## config.mk

```make
export PLATFORM = ihp-sg13g2
export DESIGN_NAME = fetch_pc_ctrl
export DESIGN_NICKNAME = d
export VERILOG_FILES = /design/src/rtl/fetch_pkg.sv /design/src/rtl/pc_incr.sv /design/src/rtl/fetch_pc_ctrl.sv
export SDC_FILE = /design/constraint.sdc
export NUM_CORES = 1
export LEC_CHECK = 0
export BUFFER_PORTS_ARGS = -buffer_cell sg13g2_buf_2
export CELL_PAD_IN_SITES_DETAIL_PLACEMENT = 1
export CELL_PAD_IN_SITES_GLOBAL_PLACEMENT = 1
export CORE_MARGIN = 22
export CORE_UTILIZATION = 38
export DETAILED_ROUTE_END_ITERATION = 10
export PLACE_DENSITY_LB_ADDON = 0.1
export SLEW_MARGIN = 5
export SYNTH_ARGS = -nofsm -noshare
export SYNTH_HDL_FRONTEND = slang
export SYNTH_SLANG_ARGS = --single-unit
```

## constraint.sdc

```tcl
create_clock -name clk -period 1.3 [get_ports clk]
set_input_delay 0.13 -clock clk [delete_from_list [all_inputs] [get_ports clk]]
set_output_delay 0.13 -clock clk [all_outputs]
set_load 0.02 [all_outputs]
```

## src/rtl/fetch_pkg.sv

```systemverilog
// Shared types and constants for the fetch-stage PC controller.
package fetch_pkg;

    typedef enum logic [1:0] {
        S_IDLE    = 2'd0,
        S_FETCH   = 2'd1,
        S_PENDING = 2'd2
    } state_t;

    // Numeric order is the arbitration order; larger wins.
    typedef enum logic [1:0] {
        PRI_NONE = 2'd0,
        PRI_JMP  = 2'd1,
        PRI_BR   = 2'd2,
        PRI_EXC  = 2'd3
    } pri_t;

    typedef struct packed {
        pri_t        pri;
        logic [31:0] tgt;
    } redirect_t;

    localparam logic [31:0] DEF_RESET_PC   = 32'h0000_3000;
    localparam logic [31:0] DEF_EXC_VECTOR = 32'h0000_4180;
    localparam redirect_t   NO_REDIRECT    = '{pri: PRI_NONE, tgt: 32'h0};

endpackage

```

## src/rtl/pc_incr.sv

```systemverilog
// Combinational sequential-address generator; wraps modulo 2^32.
module pc_incr (
    input  logic [31:0] pc_i,
    output logic [31:0] pc_next_o
);

    assign pc_next_o = pc_i + 32'd4;

endmodule

```

## src/rtl/fetch_pc_ctrl.sv

```systemverilog
// Fetch PC register, redirect arbitration, instruction-memory request
// handshake and single-entry pending-redirect holding with IF/ID flush.
module fetch_pc_ctrl
    import fetch_pkg::*;
#(
    parameter logic [31:0] RESET_PC   = DEF_RESET_PC,
    parameter logic [31:0] EXC_VECTOR = DEF_EXC_VECTOR
) (
    input  logic        clk,
    input  logic        rst_n,
    input  logic        stall_i,
    input  logic        imem_ready_i,
    output logic        imem_req_o,
    output logic [31:0] pc_o,
    input  logic        jump_valid_i,
    input  logic [31:0] jump_target_i,
    input  logic        branch_valid_i,
    input  logic [31:0] branch_target_i,
    input  logic        exc_valid_i,
    output logic        flush_o,
    output logic        pend_o
);

    state_t      r_state, w_state_next;
    logic [31:0] r_pc, w_pc_next, w_pc_plus4;
    redirect_t   r_pend, w_pend_next;
    redirect_t   w_live, w_commit;
    logic        w_adv;

    pc_incr u_pc_incr (
        .pc_i      (r_pc),
        .pc_next_o (w_pc_plus4)
    );

    assign imem_req_o = (r_state != S_IDLE);
    assign pend_o     = (r_state == S_PENDING);
    assign pc_o       = r_pc;
    assign w_adv      = imem_req_o & imem_ready_i & ~stall_i;

    always_comb begin
        w_live = NO_REDIRECT;
        if (exc_valid_i)
            w_live = '{pri: PRI_EXC, tgt: EXC_VECTOR};
        else if (branch_valid_i)
            w_live = '{pri: PRI_BR, tgt: branch_target_i};
        else if (jump_valid_i)
            w_live = '{pri: PRI_JMP, tgt: jump_target_i};
    end

    // A live redirect of equal priority is newer, so it beats the latched one.
    assign w_commit = (w_live.pri >= r_pend.pri) ? w_live : r_pend;

    always_comb begin
        // NOTE: every output of this block gets a default first so no path
        // leaves a signal unassigned, which would infer a latch.
        w_state_next = r_state;
        w_pc_next    = r_pc;
        w_pend_next  = r_pend;
        flush_o      = 1'b0;

        unique case (r_state)
            S_IDLE: begin
                w_state_next = S_FETCH;
            end
            S_FETCH: begin
                if (w_adv) begin
                    if (w_live.pri != PRI_NONE) begin
                        w_pc_next = w_live.tgt;
                        flush_o   = 1'b1;
                    end else begin
                        w_pc_next = w_pc_plus4;
                    end
                end else if (w_live.pri != PRI_NONE) begin
                    w_pend_next  = w_live;
                    w_state_next = S_PENDING;
                end
            end
            S_PENDING: begin
                if (w_adv) begin
                    w_pc_next    = w_commit.tgt;
                    flush_o      = 1'b1;
                    w_pend_next  = NO_REDIRECT;
                    w_state_next = S_FETCH;
                end else if (w_live.pri != PRI_NONE && w_live.pri >= r_pend.pri) begin
                    w_pend_next = w_live;
                end
            end
            default: begin
                w_state_next = S_IDLE;
            end
        endcase
    end

    // NOTE: state is updated with non-blocking assignments so every register
    // samples the pre-edge values computed above.
    always_ff @(posedge clk or negedge rst_n) begin
        if (!rst_n) begin
            r_state <= S_IDLE;
            r_pc    <= RESET_PC;
            r_pend  <= NO_REDIRECT;
        end else begin
            r_state <= w_state_next;
            r_pc    <= w_pc_next;
            r_pend  <= w_pend_next;
        end
    end

endmodule

```

Word level (Yosys, flattened, before mapping) --
Cells that the tools add are included. W data, S select, Z words.
Storage, ports and cells: memory bits (read-only) 0, logic and storage cells 45, memories kept 0, bits in writable memories 0, register bits 68, input port bits 71, bits in latches 0
Cells by class: multiplexer cells 21, divide/modulo/power cells 0, reductions and logical operators 8, shifts and indexed selects 0, equal/unequal tests 7, multiply operators 0, bitwise gates (word level) 3, $lt $le $gt $ge 1, add/subtract/negate cells 1
Operator list (count):
- $mux W34 | 6
- $mux W32 | 4
- $pmux W34 S2 | 1
- $pmux W32 S2 | 1
- $mux W33 | 1
- $add A32 B3 Y32 const B | 1
- $mux W2 | 3
- $ne A2 B2 Y1 const B | 3
- $pmux W2 S3 | 1
- $reduce_and A3 Y1 | 2
- $reduce_bool A2 Y1 | 3
- $reduce_and A4 Y1 | 1
- $mux W1 | 3
- $ne A3 B1 Y1 const B | 1
- $and A1 B1 Y1 | 2
- $eq A2 B1 Y1 const B | 1
- $eq A2 B2 Y1 const B | 1
- $ge A2 B2 Y1 | 1
- $logic_not A2 Y1 | 1
- $ne A2 B1 Y1 const B | 1
- $pmux W1 S2 | 1
- $logic_and A1 B1 Y1 | 1
- $not A1 Y1 | 1

Logic depth before layout (Yosys ltp) --
Gate-level depths: netlist of the first run.
word-level depth 8, gate-level depth with buffers 9, depth with buffers taken out 7

Modules after synthesis --
A second synthesis of the first run with hierarchy kept.
Second synthesis, totals: cell total of the unflattened synthesis 513, area, all modules 8103.1 um^2
Modules (own cells, without submodules):
- fetch_pc_ctrl | area each 7172.3 um^2, instances 1, seq. area each 3331.2 um^2, cells each 431
- pc_incr | area each 930.8 um^2, instances 1, seq. area each 0.0 um^2, cells each 82

Worst setup path before layout of the first run --
OpenSTA, ideal clock, no wires.
path kind register to register, start reg r_pc[9] (netlist: pc_o[9]), end reg r_pc[31] (netlist: pc_o[31]), required time 1183 ps, library setup time 117 ps, arrival 1281 ps, stages on the path, launching flop included 8, path buffers 1, path slack -97 ps, cells stage by stage dfrbpq_1 -> nand3_1 -> or4_1 -> buf_4 -> nor4_2 -> nand4_1 -> a221oi_1 -> a21o_1
On the way: cells in the longest elaborated chain, start to end 4
Ends and longest elaborated chain:
- start: declaration | RTL line fetch_pc_ctrl.sv:25 | logic [31:0] r_pc, w_pc_next, w_pc_plus4;
- start signal: assignment | RTL line fetch_pc_ctrl.sv:103 | r_pc <= w_pc_next;
- $add A32 B3 Y32 | RTL line pc_incr.sv:7 | assign pc_next_o = pc_i + 32'd4;
- $mux W32 | RTL line fetch_pc_ctrl.sv:67 | if (w_live.pri != PRI_NONE) begin
- $mux W32 | RTL line fetch_pc_ctrl.sv:66 | if (w_adv) begin
- $pmux W32 S2 | RTL line fetch_pc_ctrl.sv:61 | unique case (r_state)
No other way between the ends. The select of a mux whose other input is x is not followed. A chain may end at the register's enable or synchronous reset.

Worst setup path after layout of the first run --
start reg r_pc[21] (netlist: pc_o[21]), end reg r_pc[31] (netlist: pc_o[31])
Same word-level chain as after synthesis.

==> metrics.cfg, run 1 <==
[critical_path]
crit_buf_inv = 2
slowest_delay_ns = 0.18
required_ns = 1.47
cp-end-kind = flop
critPathTopFamily = simple AND/OR/NAND/NOR gates
slowest_stage = dfrbpq_1
cp_data_arrival_time_ns = 1.50
start_kind = flop
cp_cell_sequence = and4_1 -> nand3_1 -> buf_4 -> nor4_2 -> buf_2 -> nand4_1 -> a221oi_1 -> a21o_1
crit_type = flop to flop
cp_max_fo = 3

[floorplanning]
dieWidth_um = 185
die_area_um2 = 34300
start_util = 0.384
core_um2 = 19700
rows = 37
die-height_um = 185
ios = 106
tap_cells = 0

[sta]
fmax_ghz = 0.754
worst_pin_slew_ns = 0.286
rsz0062_at_grt = yes
slew_violations = 0
fin_skew_ns = 0.0111
max_slew_margin = 0.886
hold_violations = 0
setup_viol = 1
finalCriticalPeriod_ns = 1.33
drv_fanout = 1
fin_crit_sh = 1.02
layout_setup_ws_ns = -0.0258

[clock_tree]
cts_buffer_depth = 2
cts_tree = done
cts-root-buf = buf_8
ctsHoldBuffers = 0
clkTransAtPathRegs_ns = 0.03
htree_levels = 4
cts.sinks = 68
clk_latency_ns = 0.30
cts_buffers = 17

[synth]
ys_seq_area_frac = 0.440
syn-num-nets = 597
synth_comb_area_leader = simple AND/OR/NAND/NOR gates
synth.ff_latch_count = 68
ys_types = 31
syn_area_um2 = 7580
synthSimpleGateAreaFrac = 0.248
yosys.area_share.xor_xnor = 0
synth_mux_area_frac = 0.00719
yosysWarnings = 1
synth_area_per_cell_um2 = 14.4
synthCells = 526
synth_compound_area_frac = 0.233

[power_and_ir_drop]
leakagePower_nw = 574
power.density_nw_per_um2 = 977
power.total_mw = 10.2
vdd_drop_max_uv = 10000

[routing]
drc = 0
wire_per_inst_um = 28.7
via_per_inst = 5.93
wl_metal3_mm = 9.54
drt_iter0_drc = 231
drt_wl_total_mm = 22.0
via_count = 4562
wl_metal2_mm = 12.2
top_layer_used = Metal5
drtPass1Iterations = 4
wl_metal4_um = 264
ant_nets = 0

[grt]
antenna_found_initial = 0
grt_max_degree = 17
grt_pass1_wl_mm = 33.7
overflow = 0
grt_usage = 0.0864
first_global_vias = 4990

[finish]
area_growth_syn_to_layout_pct = 38.3
layout-drive-gt1-share = 0.276
stdcell_count = 769
fin_nets = 830
final_common_cell = buf_2
diodes = 0
final_cell_mix = buf_2 (139), buf_1 (95), o21ai_1 (91)
fillers = 1410

[placed_design]
dp_hpwl_mm = 17.4
gp_congestion = 0.557
place_inst = 716
io_buffers = 105

[run_status]
violations = max-fanout violations, negative setup slack
status = finished, violations left

[flow_run]
maxCapViolations = 0

[hold_path]
hold_class = input pin to flop

-- layer usage --
metal	global-route usage	up-vias
Metal5	0	-
Metal4	0	2
Metal3	0.139	59
Metal2	0.216	2099
Metal1	-	2402
-- kinds of logic after synthesis --
logic type             after synthesis
AND/OR/NAND/NOR                    219
buffers and inverters               63
flip-flops                          68
AO/OA/AOI/OAI                      173
multiplexers                         3
-- state kept, by name, indices dropped and copies added, names as in the netlist --
signal	count
pc_o	32
r_pend	34
r_state	2
-- synth_stat cells --
cell	count	share of area
a21o_1	3	0.0050
a21oi_1	23	0.028
a21oi_2	1	0.0019
a221oi_1	23	0.044
a22oi_1	32	0.046
and2_1	10	0.012
and3_1	6	0.010
and4_1	2	0.0038
buf_1	31	0.030
buf_2	6	0.0072
buf_4	3	0.0057
buf_8	5	0.016
dfrbpq_1	68	0.44
inv_1	17	0.012
inv_2	1	0.00096
mux2_1	3	0.0072
nand2_1	53	0.051
nand2b_1	11	0.013
nand3_1	14	0.017
nand3b_1	1	0.0017
nand4_1	9	0.013
nor2_1	55	0.053
nor2_2	1	0.0014
nor2b_1	4	0.0048
nor3_1	12	0.014
nor4_1	6	0.0086
nor4_2	1	0.0029
o21ai_1	91	0.11
or2_1	31	0.037
or3_1	2	0.0034
or4_1	1	0.0019
-- metrics by stage --
| step | hold WS [ns] | TNS [ns] | area [µm²] | util | worst slack, ns |
|---|---|---|---|---|---|
| 5_1_grt | 0.0623 | -0.804 | 10500 | 0.531 | -0.120 |
| 3_3_place_gp | 0.270 | -0.0355 | 9340 | 0.473 | -0.0158 |
| 2_1_floorplan | 0.227 | -0.00138 | 7590 | - | -0.00138 |
| 6_report | 0.0681 | -0.0258 | 10500 | 0.531 | -0.0258 |
| 4_1_cts | 0.0502 | -0.0319 | 10200 | 0.519 | -0.0221 |
| 3_5_place_dp | 0.275 | -0.134 | 9340 | 0.473 | -0.0670 |
-- worst reg2reg max path, stage by stage, from the launching register on --
cell      delay, ns
dfrbpq_1       0.18
and4_1         0.18
nand3_1        0.09
buf_4          0.10
nor4_2         0.13
buf_2          0.13
nand4_1        0.12
a221oi_1       0.17
a21o_1         0.10
-- repair_timing --
action                     4_1_cts  5_1_grt
cloned                           0        0
gates resized for setup          7       25
setup endpoints to repair        9       53
setup buffers                    6       18
pin swaps                        6       23
-- power by group --
group	switching [mW]	total, mW	internal (mW)
Sequential	0.367	4.57	4.20
Clock	0.796	2.66	1.87
Combinational	1.76	3.01	1.24
-- final cells by class --
type                       instances  area, µm²  area share
multi-input combinational        395       3780       0.361
sequential                        68       3350       0.320
timing repair buffer             259       2430       0.232
clock buffer                      17        749      0.0715
inverter                          18       99.8     0.00952
clock inverter                    12       65.3     0.00623
-- path summary, 6_finish.rpt --
path	startpoint	to	slack, ns	depth (start not counted)
max	pc_o[21]	pc_o[31]	-0.03	8
min	stall_i	r_state[1]	0.07	3
max reg2reg	pc_o[21]	pc_o[31]	-0.03	8
min reg2reg	r_state[0]	r_state[0]	0.28	1
max in group asynchronous	rst_n	pc_o[26]	0.73	3
min in group asynchronous	rst_n	r_pend[0]	0.10	1
Power figures use the tool's default switching activity.
==> run 2: changes to the inputs <==
- clock period: 1.3 -> 1.2 ns (I/O delays scaled with it)
==> metrics.cfg, run 2 (synthesis gave the netlist of run 1 again) <==
[power_and_ir_drop]
power.share.sequential = 0.413  ; was 0.446
clock_power_share = 0.241  ; was 0.260
combPwrFrac = 0.346  ; was 0.294
swShare = 0.293  ; was 0.286
vdd_drop_max_uv = 10200  ; was 10000 µV
power.density_nw_per_um2 = 1020  ; was 977 nW/µm²
cellInternalPower_mw = 8.57  ; was 7.31 mW
leakagePower_nw = 505  ; was 574 nW
power.total_mw = 12.1  ; was 10.2 mW
p_switching_mw = 3.55  ; was 2.93 mW

[critical_path]
start_kind = flop  ; unchanged
cp_max_fo = 4  ; was 3
cp_data_arrival_time_ns = 1.54  ; was 1.50 ns
crit_type = flop to flop  ; unchanged
required_ns = 1.36  ; was 1.47 ns
cp-end-kind = flop  ; unchanged
r2r_cells = 9  ; was 8

[grt]
antenna_found_initial = 0  ; unchanged
grt_max_degree = 17  ; unchanged
grt_usage = 0.0909  ; was 0.0864
overflow = 0  ; unchanged
grt_pass1_wl_mm = 35.1  ; was 33.7 mm
first_global_vias = 5087  ; was 4990

[finish]
final_common_cell = buf_2  ; unchanged
fin_nets = 880  ; was 830
top_register = r_pend  ; unchanged
layout-drive-gt1-share = 0.360  ; was 0.276
diodes = 0  ; unchanged
seqCellArea_um2 = 3350  ; unchanged
fillers = 1373  ; was 1410
final_cell_mix = buf_2 (135), buf_1 (123), o21ai_1 (91)  ; was buf_2 (139), buf_1 (95), o21ai_1 (91)
multi_input_area_um2 = 4050  ; was 3780 µm²
area_growth_syn_to_layout_pct = 56.1  ; was 38.3%
largest_reg_flops = 34  ; unchanged

[routing]
drc = 0  ; unchanged
drt_wl_total_mm = 24.5  ; was 22.0 mm
ant_nets = 0  ; unchanged
via_count = 4911  ; was 4562
via_per_inst = 5.97  ; was 5.93
drtPass1Iterations = 4  ; unchanged
wire_per_inst_um = 29.8  ; was 28.7 µm
drt_iter0_drc = 271  ; was 231

[floorplanning]
die-height_um = 185  ; unchanged
die_area_um2 = 34300  ; unchanged
start_util = 0.384  ; unchanged
tap_cells = 0  ; unchanged
rows = 37  ; unchanged
core_um2 = 19700  ; unchanged
dieWidth_um = 185  ; unchanged
ios = 106  ; unchanged

[sta]
hold_violations = 0  ; unchanged
fmax_ghz = 0.727  ; was 0.754 GHz
layout_setup_ws_ns = -0.175  ; was -0.0258 ns
worst_pin_slew_ns = 0.257  ; was 0.286 ns
finalCriticalPeriod_ns = 1.37  ; was 1.33 ns
rsz0062_at_grt = yes  ; unchanged
max_slew_margin = 0.897  ; was 0.886
fin_crit_sh = 1.15  ; was 1.02
slew_violations = 0  ; unchanged
drv_fanout = 1  ; unchanged
setup_viol = 50  ; was 1
fin_skew_ns = 0.0119  ; was 0.0111 ns

[clock_tree]
cts_tree = done  ; unchanged
cts-root-buf = buf_8  ; unchanged
htree_levels = 4  ; unchanged
cts.sinks = 68  ; unchanged
ctsHoldBuffers = 0  ; unchanged
clkTransAtPathRegs_ns = 0.03  ; about the same
clk_latency_ns = 0.30  ; about the same
cts_buffers = 17  ; unchanged
cts_buffer_depth = 2  ; unchanged

[placed_design]
dp_hpwl_mm = 18.0  ; was 17.4 mm
gp_congestion = 0.542  ; was 0.557
place_ws_ns = -0.138  ; was -0.0670 ns
io_buffers = 105  ; unchanged

[hold_path]
holdPathStages = 3  ; unchanged
hold_class = input pin to flop  ; unchanged

[run_status]
violations = max-fanout violations, negative setup slack  ; unchanged
status = finished, violations left  ; unchanged

[flow_run]
maxCapViolations = 0  ; unchanged

## run 2: cell type report
| class | count | share of cell area |
|---|---|---|
| timing repair buffer | 309 | 0.295 |
| sequential | 68 | 0.284 |
| clock inverter | 12 | 0.00552 |
| clock buffer | 20 | 0.0652 |
| multi-input combinational | 395 | 0.343 |
| inverter | 18 | 0.00844 |
## run 2: worst paths after layout
path                            start         end  slack (ns)
max                           pc_o[7]    pc_o[19]       -0.17
min reg2reg                r_pend[20]  r_pend[20]        0.29
max reg2reg                   pc_o[7]    pc_o[19]       -0.17
min in group asynchronous       rst_n  r_pend[25]        0.09
min                           stall_i  r_state[1]        0.06
max in group asynchronous       rst_n   r_pend[7]        0.77
## run 2: repair_timing
action | in CTS | in global routing
endpoints found under the hold margin | 0 | 0
pin swaps | 26 | 63
setup buffers | 24 | 32
setup endpoints to repair | 53 | 67
resized for setup | 46 | 102
## run 2: worst max-delay path, stage by stage (launching register included)
cell      delay [ns]
dfrbpq_2        0.20
buf_2           0.09
nand4_1         0.19
nor2_2          0.17
buf_1           0.12
nand4_1         0.14
buf_2           0.12
nor3_2          0.08
nor3_2          0.05
o21ai_1         0.08
## run 2: power groups by stage
stage / Clock (mW) / Sequential, mW / Combinational [mW]
finish: 2.93 / 5.00 / 4.19
global route: 3.07 / 5.08 / 4.56
CTS: 2.96 / 4.94 / 3.51
detailed placement: 0 / 4.95 / 3.22
global placement: 0 / 4.91 / 3.14
floorplan: 0 / 5.21 / 1.32
## run 2: layer usage
layer / wire length (µm) / track usage / up-vias
Metal4: 748 / 0.000532 / 2
Metal1: - / - / 2517
Metal5: 18 / 0 / -
Metal3: 10000 / 0.143 / 103
Metal2: 13700 / 0.230 / 2289
## run 2: through the flow
step	area, µm²	std cells	hold slack [ns]	utilization	setup TNS, ns
after global routing	11800	822	0.0629	0.599	-7.69
after global placement	9610	742	0.273	0.487	-2.14
final	11800	822	0.0606	0.599	-2.57
after CTS	10900	797	0.0423	0.554	-1.18
after detailed placement	9610	742	0.276	0.487	-3.49
after floorplan	7610	526	0.217	-	-0.155
==> run 3: changes to the inputs <==
- CORE_UTILIZATION: 38 -> 40
- PLACE_DENSITY: unset -> 0.76
- PLACE_DENSITY_LB_ADDON: 0.1 -> unset
- SYNTH_HIERARCHICAL: unset -> 1
==> metrics.cfg, run 3 <==
[run_status]
status = finished, violations left  ; unchanged
violations = max-fanout violations, negative setup slack  ; unchanged

[grt]
grt_usage = 0.0978  ; was 0.0909
grt_pass1_wl_mm = 37.2  ; was 35.1 mm
overflow = 0  ; unchanged
antenna_found_initial = 0  ; unchanged
grt_max_degree = 17  ; unchanged
first_global_vias = 5014  ; was 5087

[sta]
worst_pin_slew_ns = 0.274  ; was 0.257 ns
timing.setup.tns_ns = -8.51  ; was -2.57 ns
hold-worst-slack_ns = 0.0902  ; was 0.0606 ns
rsz0062_at_grt = yes  ; unchanged
hold_violations = 0  ; unchanged
drv_fanout = 1  ; unchanged
slew_violations = 0  ; unchanged
fin_crit_sh = 1.36  ; was 1.15
fin_skew_ns = 0.0135  ; was 0.0119 ns
layout_setup_ws_ns = -0.427  ; was -0.175 ns
finalCriticalPeriod_ns = 1.63  ; was 1.37 ns
setup_viol = 63  ; was 50
fmax_ghz = 0.614  ; was 0.727 GHz
max_slew_margin = 0.891  ; was 0.897

[finish]
largest_reg_flops = 34  ; unchanged
final_common_cell = buf_2  ; unchanged
fin_util = 0.612  ; was 0.599
final_cell_mix = buf_2 (133), buf_1 (102), dfrbpq_1 (57)  ; was buf_2 (135), buf_1 (123), o21ai_1 (91)
layout-drive-gt1-share = 0.362  ; was 0.360
fin_nets = 848  ; was 880
diodes = 0  ; unchanged
top_register = r_pend  ; unchanged
area_growth_syn_to_layout_pct = 50.1  ; was 56.1%

[critical_path]
cp_max_fo = 2  ; was 4
cp-end-kind = flop  ; unchanged
crit_type = flop to flop  ; unchanged
cp_data_arrival_time_ns = 1.79  ; was 1.54 ns
required_ns = 1.37  ; was 1.36 ns
start_kind = flop  ; unchanged
r2r_setup_slack_ns = -0.43  ; was -0.17 ns

[clock_tree]
cts_buffer_depth = 2  ; unchanged
cts_buffers = 17  ; unchanged
htree_levels = 4  ; unchanged
cts.sinks = 68  ; unchanged
cts_tree = done  ; unchanged
ctsHoldBuffers = 0  ; unchanged
clk_latency_ns = 0.31  ; was 0.30 ns
cts-root-buf = buf_8  ; unchanged
clkTransAtPathRegs_ns = 0.03  ; about the same

[synth]
synth.ff_latch_count = 68  ; unchanged
synth_area_per_cell_um2 = 15.8  ; was 14.4 µm²
synthTopCellsByArea = dfrbpq_1 (41%), a22oi_1 (6.4%), a21o_1 (5.8%)  ; was dfrbpq_1 (44%), o21ai_1 (11%), nor2_1 (5.3%)
synthCells = 513  ; was 526
yosys.area.top_type = dfrbpq_1  ; unchanged
netlist.area_leader.share = 0.411  ; was 0.440
syn_area_um2 = 8100  ; was 7580 µm²
ys_types = 36  ; was 31
ys_seq_area_frac = 0.411  ; was 0.440
synthFlopType = dfrbpq_1  ; unchanged
synth_common_cells = dfrbpq_1 (68), nand2_1 (60), a22oi_1 (48), o21ai_1 (43), a21o_1 (37)  ; was o21ai_1 (91), dfrbpq_1 (68), nor2_1 (55), nand2_1 (53), a22oi_1 (32)
yosysWarnings = 4  ; was 1
syn-num-nets = 584  ; was 597
post-synth-top-count-cell = dfrbpq_1  ; was o21ai_1

[flow_run]
maxCapViolations = 0  ; unchanged

[floorplanning]
ios = 106  ; unchanged
start_util = 0.408  ; was 0.384
die_area_um2 = 34700  ; was 34300 µm²
core_um2 = 19900  ; was 19700 µm²
die-height_um = 186  ; was 185 µm
rows = 37  ; unchanged
tap_cells = 0  ; unchanged
dieWidth_um = 186  ; was 185 µm

[power_and_ir_drop]
power.density_nw_per_um2 = 1100  ; was 1020 nW/µm²
power.total_mw = 13.4  ; was 12.1 mW
leakagePower_nw = 499  ; was 505 nW
vdd_drop_max_uv = 20800  ; was 10200 µV

[hold_path]
hold_class = input pin to async pin  ; was input pin to flop

[routing]
drt_wl_total_mm = 30.6  ; was 24.5 mm
wl_metal2_mm = 16.9  ; was 13.7 mm
drc = 0  ; unchanged
via_per_inst = 6.98  ; was 5.97
drtPass1Iterations = 4  ; unchanged
via_count = 5494  ; was 4911
ant_nets = 0  ; unchanged
wl_metal3_mm = 11.2  ; was 10.0 mm
wire_per_inst_um = 38.8  ; was 29.8 µm
drt_iter0_drc = 514  ; was 271
wl_metal4_mm = 2.38  ; was 748 µm

[placed_design]
io_buffers = 105  ; unchanged
dp_hpwl_mm = 18.8  ; was 18.0 mm
gp_congestion = 0.509  ; was 0.542

## run 3: cell types whose count changed after synthesis, sizes merged, moves of 7 or more
cell	previous run	this run
o21ai	91	43
a21o	3	37
nor2	56	24
nor3	12	30
xnor2	0	18
a22oi	32	48
a21oi	24	11
or2	31	18
xor2	0	11
and2	10	20
nor4	7	17
nand2	53	61
nand3	14	6
a221oi	23	16
## run 3: critical path: stages, from the launching register on
cell and delay, ns:
dfrbpq_1 0.19, inv_2 0.04, nand4_1 0.20, or4_1 0.26, buf_2 0.12, buf_2 0.08
nor4_2 0.18, xor2_1 0.18, nand2_1 0.08, and2_1 0.08, a22oi_1 0.07
## run 3: timing repair
action	in CTS	in global routing
pin swaps	30	64
setup buffers	18	43
gates cloned	0	0
resized for setup	37	108
endpoints found under the setup margin	47	68
## run 3: area by class of cell
| class | count | area, µm² |
|---|---|---|
| inverters | 15 | 94.3 |
| multi-input cells | 385 | 4390 |
| flip-flops and latches | 68 | 3350 |
| fillers | 1304 | 7710 |
| clock inverters | 12 | 65.3 |
| clock buffers | 17 | 749 |
| repair buffers | 290 | 3520 |
## run 3: cells by family after synthesis
kind of cell    Yosys count  synth area share
compound gates          155             0.212
mux                       5            0.0112
buf+inv                  60            0.0867
simple gates            196             0.227
flops                    68             0.411
xor+xnor                 29            0.0519
## run 3: stage by stage
stage	setup slack, ns	instances	cell area [µm²]
2_1_floorplan	-0.123	513	8180
4_1_cts	-0.207	751	10900
3_3_place_gp	-0.143	703	9810
6_report	-0.427	787	12200
5_1_grt	-0.512	787	12200
3_5_place_dp	-0.278	704	9810
## run 3: path summary, 6_finish.rpt
| kind | from | end | depth (start not counted) |
|---|---|---|---|
| setup / recovery | pc_o[12] | pc_o[26] | 10 |
| hold / removal | rst_n | r_pend[7] | 1 |
| setup reg to reg | pc_o[12] | pc_o[26] | 10 |
| hold reg to reg | r_pend[20] | r_pend[20] | 1 |
| max in group asynchronous | rst_n | r_pend[30] | 3 |
| min in group clk | jump_target_i[6] | r_pend[6] | 4 |
## run 3: layer usage
| layer | share of wire | track usage |
|---|---|---|
| Metal4 | 0.078 | 0.00488 |
| Metal3 | 0.37 | 0.135 |
| Metal5 | 0.00085 | 0 |
| Metal2 | 0.55 | 0.268 |
## run 3: where the power goes
part,internal [mW],switching (mW),total (mW)
Combinational,2.70,2.87,5.56
Sequential,4.43,0.450,4.88
Clock,2.02,0.910,2.93
Total,9.15,4.23,13.4
